`src/rtl/cpu_trace_buffer.sv`:
```
// Instruction-trace recorder: captures the retirement stream into a circular buffer
// around a programmable trigger, then streams the window out oldest-first.
module cpu_trace_buffer #(
  parameter int ADDR_WIDTH  = 32,
  parameter int INST_WIDTH  = 32,
  parameter int DEPTH       = 64,
  parameter int PRE_TRIGGER = 16
) (
  input  logic                                 clk,
  input  logic                                 resetn,
  input  logic                                 arm,
  input  logic                                 force_trig,
  input  logic                                 trace_valid,
  input  logic [ADDR_WIDTH-1:0]                trace_pc,
  input  logic [INST_WIDTH-1:0]                trace_inst,
  input  logic [1:0]                           trace_class,
  input  logic                                 trace_cond_exec,
  input  logic                                 trig_pc_en,
  input  logic [ADDR_WIDTH-1:0]                trig_pc,
  input  logic [INST_WIDTH-1:0]                trig_inst_mask,
  input  logic [INST_WIDTH-1:0]                trig_inst_value,
  input  logic                                 rd_ready,
  output logic                                 rd_valid,
  output logic [ADDR_WIDTH+INST_WIDTH+2:0]     rd_data,
  output logic                                 rd_last,
  output logic                                 armed,
  output logic                                 done,
  output logic [$clog2(DEPTH):0]               trig_pos,
  output logic [$clog2(DEPTH):0]               fill
);

  localparam int AW   = $clog2(DEPTH);
  localparam int EW   = ADDR_WIDTH + INST_WIDTH + 3;
  localparam int POST = DEPTH - PRE_TRIGGER - 1;

  localparam logic [AW:0]   DEPTH_W = (AW+1)'(DEPTH);
  localparam logic [AW:0]   POST_W  = (AW+1)'(POST);
  localparam logic [AW:0]   ONE_W   = (AW+1)'(1);
  localparam logic [AW-1:0] POST_C  = AW'(POST);
  localparam logic [AW-1:0] ONE_C   = AW'(1);

  typedef enum logic [1:0] {S_IDLE, S_ARMED, S_POST, S_DONE} state_t;

  state_t          state_q, state_d;
  logic [AW-1:0]   wptr_q, wptr_d;
  logic [AW:0]     fill_q, fill_d;
  logic [AW-1:0]   post_q, post_d;
  logic [AW:0]     trig_pos_q, trig_pos_d;
  logic [AW-1:0]   rptr_q, rptr_d;
  logic [AW:0]     rleft_q, rleft_d;
  logic            rvalid_q, rvalid_d;
  logic            rlast_q, rlast_d;
  logic [EW-1:0]   rdata_q;
  logic [EW-1:0]   mem [DEPTH];

  logic            we, re, enter_done;
  logic            pc_hit, inst_hit, trig;

  assign pc_hit   = trig_pc_en && (trace_pc == trig_pc);
  assign inst_hit = (trig_inst_mask != '0) && ((trace_inst & trig_inst_mask) == trig_inst_value);
  assign trig     = force_trig || (trace_valid && (pc_hit || inst_hit));

  always_comb begin
    state_d    = state_q;
    wptr_d     = wptr_q;
    fill_d     = fill_q;
    post_d     = post_q;
    trig_pos_d = trig_pos_q;
    rptr_d     = rptr_q;
    rleft_d    = rleft_q;
    rvalid_d   = rvalid_q;
    rlast_d    = rlast_q;
    we         = 1'b0;
    re         = 1'b0;
    enter_done = 1'b0;
    if (arm) begin
      // arm wins over everything, including a same-cycle trigger or write
      state_d    = S_ARMED;
      wptr_d     = '0;
      fill_d     = '0;
      trig_pos_d = '0;
      rleft_d    = '0;
      rvalid_d   = 1'b0;
      rlast_d    = 1'b0;
    end else begin
      unique case (state_q)
        S_ARMED: begin
          we = trace_valid;
          if (trig) begin
            post_d = POST_C;
            if (POST == 0) enter_done = 1'b1;
            else           state_d    = S_POST;
          end
        end
        S_POST: begin
          if (trace_valid) begin
            we     = 1'b1;
            post_d = post_q - ONE_C;
            if (post_q == ONE_C) enter_done = 1'b1;
          end
        end
        S_DONE: begin
          // prefetch the next entry whenever the output slot is free or draining
          if (rleft_q != '0 && (!rvalid_q || rd_ready)) begin
            re       = 1'b1;
            rvalid_d = 1'b1;
            rlast_d  = (rleft_q == ONE_W);
            rptr_d   = rptr_q + ONE_C;
            rleft_d  = rleft_q - ONE_W;
          end else if (rvalid_q && rd_ready) begin
            rvalid_d = 1'b0;
            rlast_d  = 1'b0;
          end
          if ((rvalid_q && rd_ready && rlast_q) || (rleft_q == '0 && !rvalid_q))
            state_d = S_IDLE;
        end
        default: ;
      endcase
      if (we) begin
        wptr_d = wptr_q + ONE_C;
        if (fill_q != DEPTH_W) fill_d = fill_q + ONE_W;
      end
      if (enter_done) begin
        state_d    = S_DONE;
        trig_pos_d = fill_d - ONE_W - POST_W;
        rptr_d     = (fill_d == DEPTH_W) ? wptr_d : '0;
        rleft_d    = fill_d;
      end
    end
  end

  always_ff @(posedge clk or negedge resetn) begin
    if (!resetn) begin
      state_q    <= S_IDLE;
      wptr_q     <= '0;
      fill_q     <= '0;
      post_q     <= '0;
      trig_pos_q <= '0;
      rptr_q     <= '0;
      rleft_q    <= '0;
      rvalid_q   <= 1'b0;
      rlast_q    <= 1'b0;
      rdata_q    <= '0;
    end else begin
      state_q    <= state_d;
      wptr_q     <= wptr_d;
      fill_q     <= fill_d;
      post_q     <= post_d;
      trig_pos_q <= trig_pos_d;
      rptr_q     <= rptr_d;
      rleft_q    <= rleft_d;
      rvalid_q   <= rvalid_d;
      rlast_q    <= rlast_d;
      if (re) rdata_q <= mem[rptr_q];
    end
  end

  always_ff @(posedge clk) begin
    if (we) mem[wptr_q] <= {trace_pc, trace_inst, trace_class, trace_cond_exec};
  end

  assign rd_valid = rvalid_q;
  assign rd_data  = rdata_q;
  assign rd_last  = rlast_q;
  assign armed    = (state_q == S_ARMED) || (state_q == S_POST);
  assign done     = (state_q == S_DONE);
  assign trig_pos = trig_pos_q;
  assign fill     = fill_q;

endmodule

```
`config.mk`:
```
export PLATFORM = ihp-sg13g2
export DESIGN_NAME = cpu_trace_buffer
export DESIGN_NICKNAME = d
export VERILOG_FILES = /design/src/rtl/cpu_trace_buffer.sv
export SDC_FILE = /design/constraint.sdc
export NUM_CORES = 2
export LEC_CHECK = 0
export BUFFER_PORTS_ARGS = -buffer_cell sg13g2_buf_2
export CAP_MARGIN = 20
export CORE_ASPECT_RATIO = 0.5
export CORE_MARGIN = 24
export CORE_UTILIZATION = 30
export DETAILED_ROUTE_END_ITERATION = 12
export GPL_ROUTABILITY_DRIVEN = 0
export SKIP_LAST_GASP = 1
export SLEW_MARGIN = 20
export SYNTH_ARGS = -nofsm -noshare
export SYNTH_HDL_FRONTEND = slang
export SYNTH_MEMORY_MAX_BITS = 65536
export SYNTH_SLANG_ARGS = --single-unit
export TNS_END_PERCENT = 100
```
`constraint.sdc`:
```
create_clock -name clk -period 3.6 [get_ports clk]
set_input_delay 0.72 -clock clk [delete_from_list [all_inputs] [get_ports clk]]
set_output_delay 0.72 -clock clk [all_outputs]
set_load 0.005 [all_outputs]
```
# After elaboration in Yosys (flattened, before gate mapping)
# Memories as Yosys holds them, arrays and structs flattened. A register that Yosys moved wholly into a read port is not among the register bits.
# Index checks and enable logic that the tools add are counted.
totals:
  mem_bits_rw: 4288
  output_inout_bits: 85
  inputBits: 170
  n_memories: 1
  register_bits: 43
  word_cells: 107
memory_table:
  columns: ["memory", "depth", "word_bits", "read_ports", "rd_ports_with_merged_regs", "write_ports", "line_no", "text"]
  rows:
  - ["mem", 64, 67, 1, 1, 1, "54", "logic [EW-1:0] mem [DEPTH];"]
classes:
  reduce_logical: 31
  eq_ne: 13
  bitwise: 2
  n_addsub: 7
  mux: 44
ops:
  columns: ["operator", "n"]
  rows:
  - ["2-to-1 mux 7 bit", 10]
  - ["== test 32 bit", 2]
  - ["2-to-1 mux 6 bit", 8]
  - ["AND 32 bit", 1]
  - ["nonzero test 32 bit", 1]
  - ["2-to-1 mux 1 bit", 19]
  - ["subtractor 7 x 1 -> 7 bit, second input constant", 2]
  - ["adder 6 x 1 -> 6 bit, second input constant", 2]
  - ["case mux 6 bit (2 select lines)", 1]
  - ["nonzero test 2 bit", 5]
  - ["nonzero test 3 bit", 3]
  - ["2-to-1 mux 2 bit", 4]
  - ["adder 7 x 1 -> 7 bit, second input constant", 1]
  - ["== test 7 x 1 -> 1 bit, second input constant", 1]
  - ["== test 7 bit, second input constant", 1]
  - ["logical AND 1 bit", 7]
  - ["logical NOT 7 bit", 1]
  - ["inequality test 7 bit, second input constant", 1]
  - ["nonzero test 7 bit", 1]
  - ["subtractor 7 x 6 -> 7 bit, second input constant", 1]
  - ["== test 6 x 1 -> 1 bit, second input constant", 1]
  - ["AND reduction 3 bit", 2]
  - ["subtractor 6 x 1 -> 6 bit, second input constant", 1]
  - ["logical OR 1 bit", 5]
  - ["other kinds (12)", 16]

# Logic depth before layout (Yosys ltp)
depth:
  depth_word: 10
  ltp_mapped: 14
  depth_no_buf: 7

# Worst setup path before layout
# No wires, ideal clock.
synth_timing:
  path_type: "input to register"
  startpoint: "in trace_valid"
  endpoint: "mem mem[15][36] (netlist name)"
  n_path_buf: 7
  setup_slack_ps: 1632
  arrival_ps: 1846
  setup_time_ps: 122
  t_required_ps: 3478
  cell_stages: 12
  cell_sequence: "buf_2 -> and2_1 -> buf_8 -> nand4_1 -> buf_2 -> nand2b_1 -> buf_8 -> nor2_2 -> buf_8 -> buf_16 -> buf_16 -> mux2_1"
synth_via:
  elab_chain_cells: 6
synth_lines:
  columns: ["item", "line_no", "text"]
  rows:
  - ["from (decl)", "13", "input logic trace_valid,"]
  - ["2-to-1 mux 1 bit", "96", "if (trace_valid) begin"]
  - ["case mux 1 bit (2 select lines) (*)", "86", "unique case (state_q)"]
  - ["2-to-1 mux 1 bit (*) (2 in a row)", "76", "if (arm) begin"]
  - ["2-to-1 mux 1 bit (*)", "159", "if (we) mem[wptr_q] <= {trace_pc, trace_inst, trace_class, trace_cond_exec};"]
  - ["2-to-1 mux 1 bit (implied by the code) (*)", "159", null]
  - ["to (decl)", "54", null]
# Mark *: on every way between the ends. The rest lies on a longest branch, timed or not. The select of a mux whose other input is x is not followed.

==> run summary <==
Starting Density - 0.301
Clock power share - 0.401
NetSw - 17.9 mW
Reg2reg end - rd_data[39]
Die W - 1630 um
Die Area - 1.38 mm2
Post-CTS Setup Bufs - 0
Rows - 209
Crit path arrival time - 3590 ps
Hpwl dp - 674000 um
RSZ-0062 raised after global routing - no
DR vias - 118000
Setup TNS - 0 ps
DRT Wirelength - 890000 um
Vias per cell - 6.38
Metal3 WL post-DR - 402000 um
Slowest CP cell - dfrbpq_1
Most frequent cells in the layout - 4463 x mux2_1, 4398 x dfrbpq_1, 4288 x tiehi, 1527 x buf_1, 1286 x mux4_1
Number of global-route vias before repair - 128000
Final Max Tran Viols - 0
Netlist cell types - 37
FF-to-FF setup slack - 460 ps
Worst-case headroom to the max-slew limit - 0.600
Share of power burned in registers - 0.572
Mapped Cells - 12500
CP cell instances - buf_8 > buf_1 > buf_2 > buf_1 > mux4_1 > mux4_1 > mux2_1 > a22oi_1 > buf_2 > o21ai_1
PwrDens - 268 mW/mm2
FF-to-FF path depth - 10
Leakage - 53800 nW
CTS tree - done
Worst-path clk slew - 30 ps
Yosys warning total - 1
# H-tree levels - 7
WHS - 287 ps
Final Hold Vio Count - 0
Clk buf depth - 5
Max-cap violation count - 0
CP Data Required Time - 4050 ps
Cell area after synthesis - 0.378 mm2
CP Launch Type - flip-flop
Cell family contributing the most delay on the critical path - buffers and inverters
Crit path max fanout - 8
Metal2 WL - 465000 um
Crit Path Category - reg -> reg
Sequential area share after synthesis - 0.571
Grt ovf - 0
Routed wl Metal4 - 22800 um
Initial antenna violation count - 35
Sw Share - 0.151
Commonest non-fill, non-tap cell in the layout - mux2_1
Post-detailed-route count of antenna-violating nets - 0
Port bufs - 254
TritonCTS Buffers - 747
Hold_buf cts - 0
Global-route wire length before repair - 1230000 um
Cell Int Power - 100 mW
Iter 0 DRT Violations - 6769
DRC Markers - 0
Worst path max stage delay - 580 ps
Comb pwr share - 0.027
Nets - 18600
Share of post-route cells with drive strength above 1 - 0.0941
FILL cells - 74400
CP endpoint kind - flip-flop
Drt first pass iters - 6
Final Skew - 23.1 ps
Failing checks - max-fanout violations
Tot GR Track Use - 0.0803
Largest net degree at the start of global routing - 17
Final setup violation count - 0
Yosys reg bits - 4398
Min-Delay Path Class - reg -> reg
Area of the core - 1.25 mm2
Achievable Freq - 319 MHz
WP depth - 10
Status - complete, but fails checks
Tapcells - 0
Part of the cycle the worst path needs - 0.871
Worst r2r src - rptr_q[0]
Crit path time final - 3140 ps
Post-DR wirelength/cell - 48.1 um
Syn Area/Cell - 30.2 um2
Pins over their fanout limit - 7
Clk Latency, worst-skew pair - 590 ps
IO Count - 255
WP buf/inv - 5
Clk root buf - buf_16
Area grow syn2layout - 17.0%
Chip height - 841 um
Post-CTS resize count - 0
CP startpoint - rptr_q[0]
Crit path capture - rd_data[39]
Worst-Margin Slew - 1000 ps
CTS Sinks - 4398
Peak supply drop - 0.00659 V
[kinds of logic (layout without fill, tap and decap cells)]
kind of cell	count (synthesis)	after routing	synth area share
xor gates and xnor gates	81	81	0.00311
AOI/OAI and AO/OA	282	282	0.00734
DFF	4398	4398	0.571
and+or+nand+nor	436	436	0.0103
buffers and inverters	1550	3277	0.0644
other	1	4301	0.0000192
muxes	5749	5749	0.344
[how the worst min path moves through the flow]
stage / start / end / slack (ps) / depth (start not counted)
floorplan: rd_data[37] / rd_data[37] / 270 / 2
global placement: rd_data[36] / rd_data[36] / 280 / 2
detailed placement: rd_data[37] / rd_data[37] / 280 / 2
CTS: trace_cond_exec / mem[44][0] / 80 / 2
global route: trace_cond_exec / mem[44][0] / 40 / 2
finish: rd_data[37] / rd_data[37] / 290 / 2
[state kept, by name, summed over array words and instances (netlist names)]
signal,count
rd_data,67
fill,7
rd_valid,1
rleft_q,7
post_q,6
rd_last,1
wptr_q,6
mem,4288
state_q,2
rptr_q,6
trig_pos,7
[layer usage]
layer	share of wire	GRT usage
Metal5	0.00012	0
Metal4	0.026	0.00272
Metal2	0.52	0.191
Metal3	0.45	0.133
[Yosys cell counts (all sizes together)]
cell type	n	share of area
a22oi	77	0.0022
and4	2	0.000077
nand3b	6	0.00020
a221oi	9	0.00035
buf	1476	0.063
xnor2	25	0.00096
dfrbpq	4398	0.57
or3	2	0.000067
nor2	127	0.0030
mux2	4463	0.21
nor3	24	0.00062
tiehi	1	0.000019
nand4	17	0.00049
nand3	33	0.00079
and2	16	0.00038
nor2b	28	0.00068
inv	74	0.0011
and3	2	0.000067
a21oi	64	0.0016
o21ai	126	0.0030
nand2	116	0.0023
or2	7	0.00017
a21o	6	0.00020
nand2b	39	0.00094
nor4	17	0.00052
mux4	1286	0.13
xor2	56	0.0022
[power groups by stage]
stage | Combinational, mW | Sequential, mW | Clock (mW)
floorplan | 2.24 | 68.1 | 0
detailed placement | 3.06 | 68.3 | 0
CTS | 3.09 | 67.8 | 47.4
global placement | 3.02 | 68.2 | 0
finish | 3.18 | 67.8 | 47.4
global route | 3.48 | 67.8 | 49.2
[cell type report]
cell class,count,area [um2],share of cell area
diodes,13,70.8,0.000160
tie cells,4288,31100,0.0704
flip-flops and latches,4398,215000,0.488
multi-input cells,6548,138000,0.312
inverters,74,403,0.000912
clock inverters,1,7.26,0.0000164
repair buffers,2417,21300,0.0483
clock buffers,785,35600,0.0806
[metrics by stage]
| stage | cell area (um2) | instances | worst slack (ps) | total power, mW | util |
|---|---|---|---|---|---|
| final | 442000 | 18500 | 464 | 118 | 0.353 |
| after floorplan | 409000 | 16800 | 1630 | 70.4 | - |
| after global placement | 406000 | 17700 | 403 | 71.3 | 0.324 |
| after detailed placement | 406000 | 17700 | 457 | 71.4 | 0.324 |
| after global routing | 442000 | 18500 | 345 | 121 | 0.352 |
| after CTS | 442000 | 18500 | 451 | 118 | 0.352 |
[tightest hold or removal path: stages (launching register included)]
cell and delay, ps:
dfrbpq_1 170, nand2_1 30, o21ai_1 40
Note: power is estimated with default switching activity, not from simulation.
